### src/rtl/pow_5_root_pkg.sv
// Shared types and constants for the fifth-root extractor.
package pow_5_root_pkg;

  typedef enum logic [1:0] {
    IDLE = 2'd0,
    MUL  = 2'd1,
    CMP  = 2'd2
  } state_t;

  // Four multiplies take the seeded prod (= cand) up to cand^5.
  localparam int unsigned MUL_STEPS = 4;

  function automatic int unsigned root_width(input int unsigned x_width);
    return (x_width + 4) / 5;
  endfunction

endpackage

### src/rtl/pow_5_root.sv
// Sequential floor(x^(1/5)): bit-serial restoring search, one candidate per 5 cycles.
module pow_5_root
  import pow_5_root_pkg::*;
#(
  parameter int unsigned X_WIDTH    = 32,
  parameter int unsigned ROOT_WIDTH = root_width(X_WIDTH)
) (
  input  logic                  clock,
  input  logic                  reset_n,
  input  logic                  run,
  input  logic [X_WIDTH-1:0]    x,
  output logic                  ready,
  output logic                  busy,
  output logic [ROOT_WIDTH-1:0] root
);

  localparam int unsigned PW = 5 * ROOT_WIDTH;
  localparam int unsigned IW = (ROOT_WIDTH > 1) ? $clog2(ROOT_WIDTH) : 1;
  localparam logic [1:0]  MCNT_LAST = 2'(MUL_STEPS - 1);

  state_t                r_state;
  logic [X_WIDTH-1:0]    r_x;
  logic [ROOT_WIDTH-1:0] r_acc;
  logic [IW-1:0]         r_bit_idx;
  logic [ROOT_WIDTH-1:0] r_cand;
  logic [PW-1:0]         r_prod;
  logic [1:0]            r_mcnt;
  logic                  r_ready;
  logic                  r_busy;
  logic [ROOT_WIDTH-1:0] r_root;

  logic [PW-1:0]         w_mul;
  logic                  w_keep;
  logic [ROOT_WIDTH-1:0] w_acc_next;
  logic [ROOT_WIDTH-1:0] w_cand_next;
  logic [ROOT_WIDTH-1:0] w_cand_first;

  // Truncation is exact: prod never exceeds cand^4 before a multiply.
  assign w_mul        = r_prod * PW'(r_cand);
  assign w_keep       = (r_prod <= PW'(r_x));
  assign w_acc_next   = w_keep ? r_cand : r_acc;
  assign w_cand_next  = w_acc_next | (ROOT_WIDTH'(1) << (r_bit_idx - IW'(1)));
  assign w_cand_first = ROOT_WIDTH'(1) << (ROOT_WIDTH - 1);

  always_ff @(posedge clock or negedge reset_n) begin
    if (!reset_n) begin
      r_state   <= IDLE;
      r_x       <= '0;
      r_acc     <= '0;
      r_bit_idx <= '0;
      r_cand    <= '0;
      r_prod    <= '0;
      r_mcnt    <= '0;
      r_ready   <= 1'b0;
      r_busy    <= 1'b0;
      r_root    <= '0;
    end else begin
      r_ready <= 1'b0;
      if (run) begin
        // A new run always wins, restarting any computation in flight.
        r_x       <= x;
        r_acc     <= '0;
        r_bit_idx <= IW'(ROOT_WIDTH - 1);
        r_cand    <= w_cand_first;
        r_prod    <= PW'(w_cand_first);
        r_mcnt    <= '0;
        r_state   <= MUL;
        r_busy    <= 1'b1;
      end else begin
        case (r_state)
          MUL: begin
            r_prod <= w_mul;
            r_mcnt <= r_mcnt + 2'd1;
            if (r_mcnt == MCNT_LAST) r_state <= CMP;
          end
          CMP: begin
            r_acc <= w_acc_next;
            if (r_bit_idx == '0) begin
              r_root  <= w_acc_next;
              r_ready <= 1'b1;
              r_busy  <= 1'b0;
              r_state <= IDLE;
            end else begin
              r_bit_idx <= r_bit_idx - IW'(1);
              r_cand    <= w_cand_next;
              r_prod    <= PW'(w_cand_next);
              r_mcnt    <= '0;
              r_state   <= MUL;
            end
          end
          default: ;
        endcase
      end
    end
  end

  assign ready = r_ready;
  assign busy  = r_busy;
  assign root  = r_root;

endmodule

### config.mk
export PLATFORM = ihp-sg13g2
export DESIGN_NAME = pow_5_root
export DESIGN_NICKNAME = d
export VERILOG_FILES = /design/src/rtl/pow_5_root_pkg.sv /design/src/rtl/pow_5_root.sv
export SDC_FILE = /design/constraint.sdc
export NUM_CORES = 1
export LEC_CHECK = 0
export BUFFER_PORTS_ARGS = -buffer_cell sg13g2_buf_1
export CAP_MARGIN = 20
export CORE_UTILIZATION = 43
export DETAILED_ROUTE_END_ITERATION = 6
export PLACE_DENSITY_LB_ADDON = 0.25
export SYNTH_ARGS = -nofsm -noshare
export SYNTH_HDL_FRONTEND = slang
export SYNTH_SLANG_ARGS = --single-unit
export TNS_END_PERCENT = 30
### constraint.sdc
create_clock -name clock -period 6.2 [get_ports clock]
set_input_delay 0.93 -clock clock [delete_from_list [all_inputs] [get_ports clock]]
set_output_delay 0.93 -clock clock [all_outputs]
set_load 0.02 [all_outputs]
* After elaboration in Yosys (flattened, before gate mapping) *
Cells that the tools add are included.

cells by class
  add/subtract/negate cells = 2
  multiply operators = 1
  div/mod/pow operators = 0
  $lt $le $gt $ge = 1
  equal/unequal tests = 6
  shifts and indexed selects = 1
  muxes and demuxes = 25
  bitwise operators = 2
  reductions and logical operators = 9

operators by type and width
  operator                                             number
  two-way mux 35 bit                                   2
  one-hot mux 35 bit (2 select lines)                  1
  two-way mux 7 bit                                    6
  <= comparator 35 x 32 -> 1 bit                       1
  multiplier 35 x 7 -> 35 bit                          1
  two-way mux 3 bit                                    3
  two-way mux 2 bit                                    4
  one-hot mux 2 bit (2 select lines)                   2
  AND reduction 2 bit                                  4
  two-way mux 1 bit                                    7
  bitwise OR 7 bit                                     1
  << shifter 1 x 3 -> 7 bit, first input constant      1
  != test 3 bit, second input constant                 2
  equality test 2 bit, second input constant           2
  nonzero test 2 bit                                   2
  logical NOT 3 bit                                    1
  AND reduction 3 bit                                  1
  nonzero test 3 bit                                   1
  subtractor 3 x 1 -> 3 bit, second input constant     1
  adder 2 x 1 -> 2 bit, second input constant          1
  equality test 2 x 1 -> 1 bit, second input constant  1
  != test 2 bit, second input constant                 1
  inverter 1 bit                                       1

storage, ports and cells
  bits in registers = 97
  latch bits = 0
  RAM bits = 0
  ROM bits = 0
  bits of input ports = 35
  output and inout bits = 9
  word-level logic and storage cells = 57
  memories = 0

* Depth between registers and ports, before layout *
Gate-level depths: netlist (run 1).

  depth after elaboration = 6
  depth in mapped cells = 31
  mapped depth without buffers = 24

* Worst setup path before layout (run 1) *
OpenSTA, ideal clock, no wires.

  path kind = reg2reg
  start = register r_cand[1]
  end = register r_prod[34]
  setup time = 0.119 ns
  arrival time = 3.239 ns
  data required time = 6.081 ns
  setup slack = 2.842 ns
  cell stages (with the launch flop) = 27
  buffers on the path = 2
  period minus slack after synthesis = 3.358 ns
  path through = dfrbpq_1 > buf_8 > and2_1 > xnor2_1 > xnor2_1 > mux2_1 > buf_1 > a21o_1 > a221oi_1 > and3_1 > a221oi_1 > or4_1 > and4_1 > nor4_2 > nor4_2 > o21ai_1 > nand3_1 > a21oi_2 > o21ai_1 > o21ai_1 > a21oi_1 > o21ai_1 > o21ai_1 > a22oi_1 > nor2_2 > xnor2_1 > a21o_1

between the ends
  cells in the longest elaborated chain, start to end = 3

ends and longest elaborated chain
  item                                 line              source
  from (decl)                          pow_5_root.sv:25  logic [ROOT_WIDTH-1:0] r_cand;
  from (signal assigned)               pow_5_root.sv:64  r_cand <= w_cand_first;
  from (signal assigned)               pow_5_root.sv:85  r_cand <= w_cand_next;
  multiplier 35 x 7 -> 35 bit          pow_5_root.sv:39  assign w_mul = r_prod * PW'(r_cand);
  one-hot mux 35 bit (2 select lines)  pow_5_root.sv:70  case (r_state)
  two-way mux 35 bit                   pow_5_root.sv:59  if (run) begin
  to (signal assigned)                 pow_5_root.sv:65  r_prod <= PW'(w_cand_first);
  to (signal assigned)                 pow_5_root.sv:72  r_prod <= w_mul;
  to (signal assigned)                 pow_5_root.sv:86  r_prod <= PW'(w_cand_next);
  to (decl)                            pow_5_root.sv:26  logic [PW-1:0] r_prod;

Every way passes these cells.
A chain may end at the register's enable or synchronous reset.

* Final worst setup path (run 1) *
Same ends and word-level chain as after synthesis.

==> flow_summary.json, run 1 <==
{
  "cts.htree.levels": 4,
  "synth_seq_cells": 97,
  "yosysTopAreaCell": "dfrbpq_1",
  "dieArea_mm2": 0.0749,
  "metal2_usage_pct": 20.5,
  "slew-limit-headroom_pct": 83.0,
  "wl_per_cell_um": 23.6,
  "fin_skew_ns": 0.0168,
  "power.density_mw_per_mm2": 67.3,
  "area_growth_pct": 0.792,
  "drt-total-wl_mm": 48.5,
  "leakage_uw": 2.04,
  "cp-startpoint": "r_cand[1]$_DFFE_PN0P_",
  "worstSetupPathType": "register to register",
  "drc": 0,
  "ys_seq_area_share_pct": 19.4,
  "gr-usage-metal4_pct": 0,
  "report.final.slew_viol_count": 0,
  "cts_tree": "done",
  "ys_warn_count": 1,
  "cp_top_family": "compound AO/OA/AOI/OAI gates",
  "antenna_found_initial": 0,
  "synth-main-ff-cell": "dfrbpq_1",
  "r2r-start": "r_cand[1]$_DFFE_PN0P_",
  "io_buffers": 43,
  "drive_gt1_share_pct": 1.70,
  "fin_crit_sh_pct": 71.6,
  "cp_data_required_time_ns": 6.38,
  "dr.pass1.iters": 6,
  "grt_use_total_pct": 8.40,
  "cp_max_fo": 8,
  "ys_types": 36,
  "core_region_area_mm2": 0.0558,
  "crit_arrival_ns": 4.62,
  "violations": "fanout limit",
  "io_pins": 44,
  "wl_metal4_mm": 1.64,
  "routedLengthmetal2_mm": 25.3,
  "cts.path.max_buffers": 2,
  "grt_pass1_vias": 12669,
  "hp-class": "register to register",
  "syn_nets": 2055,
  "avgSynthCellArea_um2": 12.1,
  "fmax_mhz": 225,
  "syn-cell-area_mm2": 0.0245,
  "syn_inst": 2020,
  "hold_viol": 0,
  "die_height_um": 274,
  "post-route-min-period_ns": 4.44,
  "rows": 62,
  "drv_cap": 0,
  "post-synth-top-count-cell": "nand2_1",
  "cts_setup_buffers": 0,
  "grt_first_pass_wirelength_mm": 77.8,
  "dr_wl_metal3_mm": 21.5,
  "via_count": 12807,
  "status": "finished, violations left",
  "finalSetupViolCount": 0,
  "grt-ovfl-total": 0,
  "fin_util_pct": 44.3,
  "use_metal3_pct": 13.7,
  "setup_tns_ns": 0,
  "power.total_uw": 1660,
  "drtIter0Drc": 605,
  "hpwl_mm": 39.6,
  "postCtsHoldBufs": 0,
  "path_buf_inv": 4,
  "worstSetupEndpointType": "register",
  "synth.area.top_cells": "dfrbpq_1 (19%), xnor2_1 (15%), nand2_1 (11%), o21ai_1 (7.5%), xor2_1 (6.9%)",
  "tightest_slew_ns": 0.427,
  "postCtsResizedCells": 0,
  "grt_max_degree": 17,
  "place_congestion": 0.480,
  "rsz0062_at_grt": "no",
  "cp-start-kind": "register",
  "start_util_pct": 43.9,
  "hp-start": "r_prod[22]$_DFFE_PN0P_",
  "cts_sinks": 97,
  "synth_common_cells": "nand2_1 (361), xnor2_1 (254), o21ai_1 (203)",
  "worstSkewPairLatency_ns": 0.31,
  "diodes": 0,
  "die_w_um": 274,
  "synth_top_area_share_pct": 19.4,
  "cts_buffers": 17,
  "ant_nets": 0,
  "path_clk_slew_ns": 0.03,
  "drv_fanout": 1,
  "ir_worst_vdd_mv": 2.39,
  "grt_busiest_layer": "Metal2",
  "avgViaCountPerCell": 6.23,
  "root_buffer": "buf_8",
  "cp_slowest_stage_delay_ns": 0.25,
  "worst_path_max_delay_cell": "dfrbpq_1",
  "n_tap_cell": 0,
  "nNetsFinal": 2077
}
==> cells by family (layout without fill, tap and decap cells) <==
family	count (synthesis)	after routing	synth area share [%]
compound gates	427	427	17.6
xor+xnor	370	370	21.9
buf+inv	242	277	9.37
flops	97	97	19.4
mux	41	41	3.04
simple gates	843	843	28.7
==> registers in the layout, indices dropped and copies added, names as in the netlist <==
signal     count
ready          1
r_x           32
r_mcnt         2
root           7
r_acc          7
r_bit_idx      3
r_state        2
r_cand         7
busy           1
r_prod        35
==> report_power, final <==
group	switching [uW]	internal [uW]	total, uW
clock network	213	394	608
logic	94.4	62.8	157
registers	23.0	874	897
total	330	1330	1660
==> stage by stage <==
step	cell area (um^2)	hold WS (ns)	worst slack, ns	std cells
final	24700	0.311	1.76	2055
after global routing	24700	0.330	1.25	2055
after CTS	24700	0.312	1.74	2055
after detailed placement	23900	0.294	1.83	2023
after global placement	23900	0.291	2.00	2023
after floorplan	24500	0.281	2.84	2020
==> worst paths after layout <==
kind	cells after the start	slack, ns	to
worst max-delay path	28	1.76	r_prod[34]$_DFFE_PN0P_
worst min-delay path	2	0.31	r_prod[22]$_DFFE_PN0P_
worst max register to register	28	1.76	r_prod[34]$_DFFE_PN0P_
worst min register to register	2	0.31	r_prod[22]$_DFFE_PN0P_
max in group asynchronous	6	3.97	r_acc[3]$_DFFE_PN0P_
min in group asynchronous	1	0.96	r_x[15]$_DFFE_PN0P_
==> cell type report <==
class                      count  area (um^2)
inverter                      66          359
clock buffer                  17          749
timing repair buffer         179         1300
fill                        3507        31100
multi-input combinational   1681        17500
sequential                    97         4750
clock inverter                15         81.6
==> cells in the final DEF, fill, tap and decap left out, drive strengths merged, types with 46 or more instances in the layout <==
cell / synthesis / layout
xor2: 116 / 116
buf: 176 / 196
nand2b: 46 / 46
nor3: 48 / 48
nor2: 129 / 129
dfrbpq: 97 / 97
or2: 49 / 49
nand2: 369 / 369
a21oi: 106 / 106
a21o: 49 / 49
o21ai: 203 / 203
and2: 64 / 64
xnor2: 254 / 254
inv: 66 / 81
==> worst min-delay path: cells and delay by family, from the launching register on <==
family	cells	cell delay, ns
flops	1	0.19
compound gates	1	0.05
simple gates	1	0.04
==> routing by layer <==
| layer | vias to the layer above | part of all wire [%] |
|---|---|---|
| Metal1 | 6779 | - |
| Metal3 | 265 | 44 |
| Metal4 | 6 | 3.4 |
| Metal2 | 5757 | 52 |
| Metal5 | - | 0.066 |
Power figures use the tool's default switching activity.
==> inputs of run 2 (changes only) <==
- clock period: 6.2 -> 4.05 ns (I/O delays scaled with it)
==> flow_summary.json, run 2 (synthesized netlist as in run 1, its figures left out) <==
{
  "worst_path_max_delay_cell": "a221oi_1",
  "hold_viol": 0,
  "via_count": 13686,
  "largest_reg_flops": 35,
  "p_comb_share_pct": 10.0,
  "start_util_pct": 43.9,
  "violations": "fanout limit",
  "avgViaCountPerCell": 6.14,
  "mostFrequentLayoutCells": "nand2_1 (355), buf_1 (287), xnor2_1 (254)",
  "dr.pass1.iters": 5,
  "timing.hold.ws_ns": 0.314,
  "cp_slowest_stage_delay_ns": 0.26,
  "area_growth_pct": 8.11,
  "post-route-min-period_ns": 3.82,
  "worstSkewPairLatency_ns": 0.31,
  "worstSetupEndpointType": "register",
  "drv_cap": 0,
  "crit_arrival_ns": 3.99,
  "diodes": 0,
  "largestRegisters": "r_prod x35, r_x x32",
  "hp-class": "register to register",
  "grt_max_degree": 17,
  "cp_data_required_time_ns": 4.22,
  "cts_buffers": 17,
  "drtIter0Drc": 726,
  "cts_sinks": 97,
  "tightest_slew_ns": 0.402,
  "status": "finished, violations left",
  "place_congestion": 0.491,
  "root_buffer": "buf_8",
  "fmax_mhz": 262,
  "fin_cells": 2230,
  "p_sw_share_pct": 21.0,
  "grt_first_pass_wirelength_mm": 81.1,
  "rows": 62,
  "drv_fanout": 1,
  "cp-start-kind": "register",
  "intPower_uw": 2050,
  "power.total_uw": 2600,
  "cts_tree": "done",
  "drc": 0,
  "ant_nets": 0,
  "report.final.slew_viol_count": 0,
  "drt-total-wl_mm": 52.7,
  "finalSetupViolCount": 0,
  "io_buffers": 43,
  "layout_commonest_cell": "nand2_1",
  "wl_per_cell_um": 23.6,
  "ir_worst_vdd_mv": 4.70,
  "slew-limit-headroom_pct": 84.0,
  "cts.htree.levels": 4,
  "power_frac_clock_pct": 37.1,
  "worstSetupPathType": "register to register",
  "leakage_uw": 1.95,
  "cp_max_fo": 8,
  "dieArea_mm2": 0.0749,
  "rsz0062_at_grt": "yes",
  "path_clk_slew_ns": 0.03,
  "power.density_mw_per_mm2": 98.1,
  "grt-ovfl-total": 0,
  "nNetsFinal": 2252,
  "drive_gt1_share_pct": 6.10,
  "seqPwrFrac_pct": 53.0,
  "postCtsHoldBufs": 0,
  "core_region_area_mm2": 0.0558,
  "die_w_um": 274,
  "place_inst": 2072,
  "antenna_found_initial": 0,
  "grt_pass1_vias": 12819,
  "largest-register": "r_prod",
  "hpwl_mm": 41.5,
  "io_pins": 44,
  "grt_use_total_pct": 8.80,
  "fin_skew_ns": 0.0151,
  "n_tap_cell": 0,
  "die_height_um": 274,
  "fin_crit_sh_pct": 94.3,
  "cts.path.max_buffers": 2,
  "p_sw_uw": 547
}
-- run 2: path summary, 6_finish.rpt --
kind | cells past startpoint | startpoint | slack (ns) | endpoint
setup / recovery | 26 | r_cand[2]$_DFFE_PN0P_ | 0.23 | r_prod[33]$_DFFE_PN0P_
hold / removal | 2 | r_x[13]$_DFFE_PN0P_ | 0.31 | r_x[13]$_DFFE_PN0P_
setup reg to reg | 26 | r_cand[2]$_DFFE_PN0P_ | 0.23 | r_prod[33]$_DFFE_PN0P_
hold reg to reg | 2 | r_x[13]$_DFFE_PN0P_ | 0.31 | r_x[13]$_DFFE_PN0P_
max in group asynchronous | 5 | reset_n | 2.43 | r_acc[5]$_DFFE_PN0P_
min in group asynchronous | 1 | reset_n | 0.65 | r_x[14]$_DFFE_PN0P_
-- run 2: what timing repair did --
| action | 4_1_cts | 5_1_grt |
|---|---|---|
| gates resized for setup | 0 | 90 |
| endpoints found under the setup margin | 0 | 16 |
| setup buffers | 0 | 126 |
-- run 2: area by class of cell --
type	count	area, um^2
fillers	3457	29300
multi-input cells	1681	17600
flip-flops and latches	97	4780
repair buffers	354	2970
clock buffers	17	749
inverters	66	359
clock inverters	15	81.6
-- run 2: metrics by stage --
stage	util, %	setup TNS [ns]	area (um^2)	setup slack, ns
2_1_floorplan	-	0	24500	0.692
3_5_place_dp	43.6	0	24300	0.0443
6_report	47.5	0	26500	0.230
3_3_place_gp	43.6	0	24300	0.124
5_1_grt	47.5	-0.208	26500	-0.115
4_1_cts	45.1	0	25200	0.0285
-- run 2: worst max-delay path: cells and delay by family, from the launching register on --
kind	cells	cell delay (ns)
flip-flops	1	0.22
AND/OR/NAND/NOR	6	0.66
XOR/XNOR	8	1.34
buffers and inverters	3	0.28
AO/OA/AOI/OAI	9	1.16
-- run 2: layer usage --
layer / routed length (um) / share of wire [%] / vias to the layer above / track usage [%]
Metal5: 24 / 0.046 / - / 0
Metal4: 2700 / 5.1 / 6 / 0.516
Metal3: 22500 / 43 / 378 / 13.8
Metal2: 27500 / 52 / 6161 / 21.7
Metal1: - / - / 7141 / -
-- run 2: power groups by stage --
stage | clock network (uW) | logic [uW] | registers [uW]
finish | 964 | 259 | 1380
global route | 1020 | 287 | 1380
CTS | 987 | 247 | 1380
detailed placement | 0 | 245 | 1390
global placement | 0 | 241 | 1390
floorplan | 0 | 189 | 1370
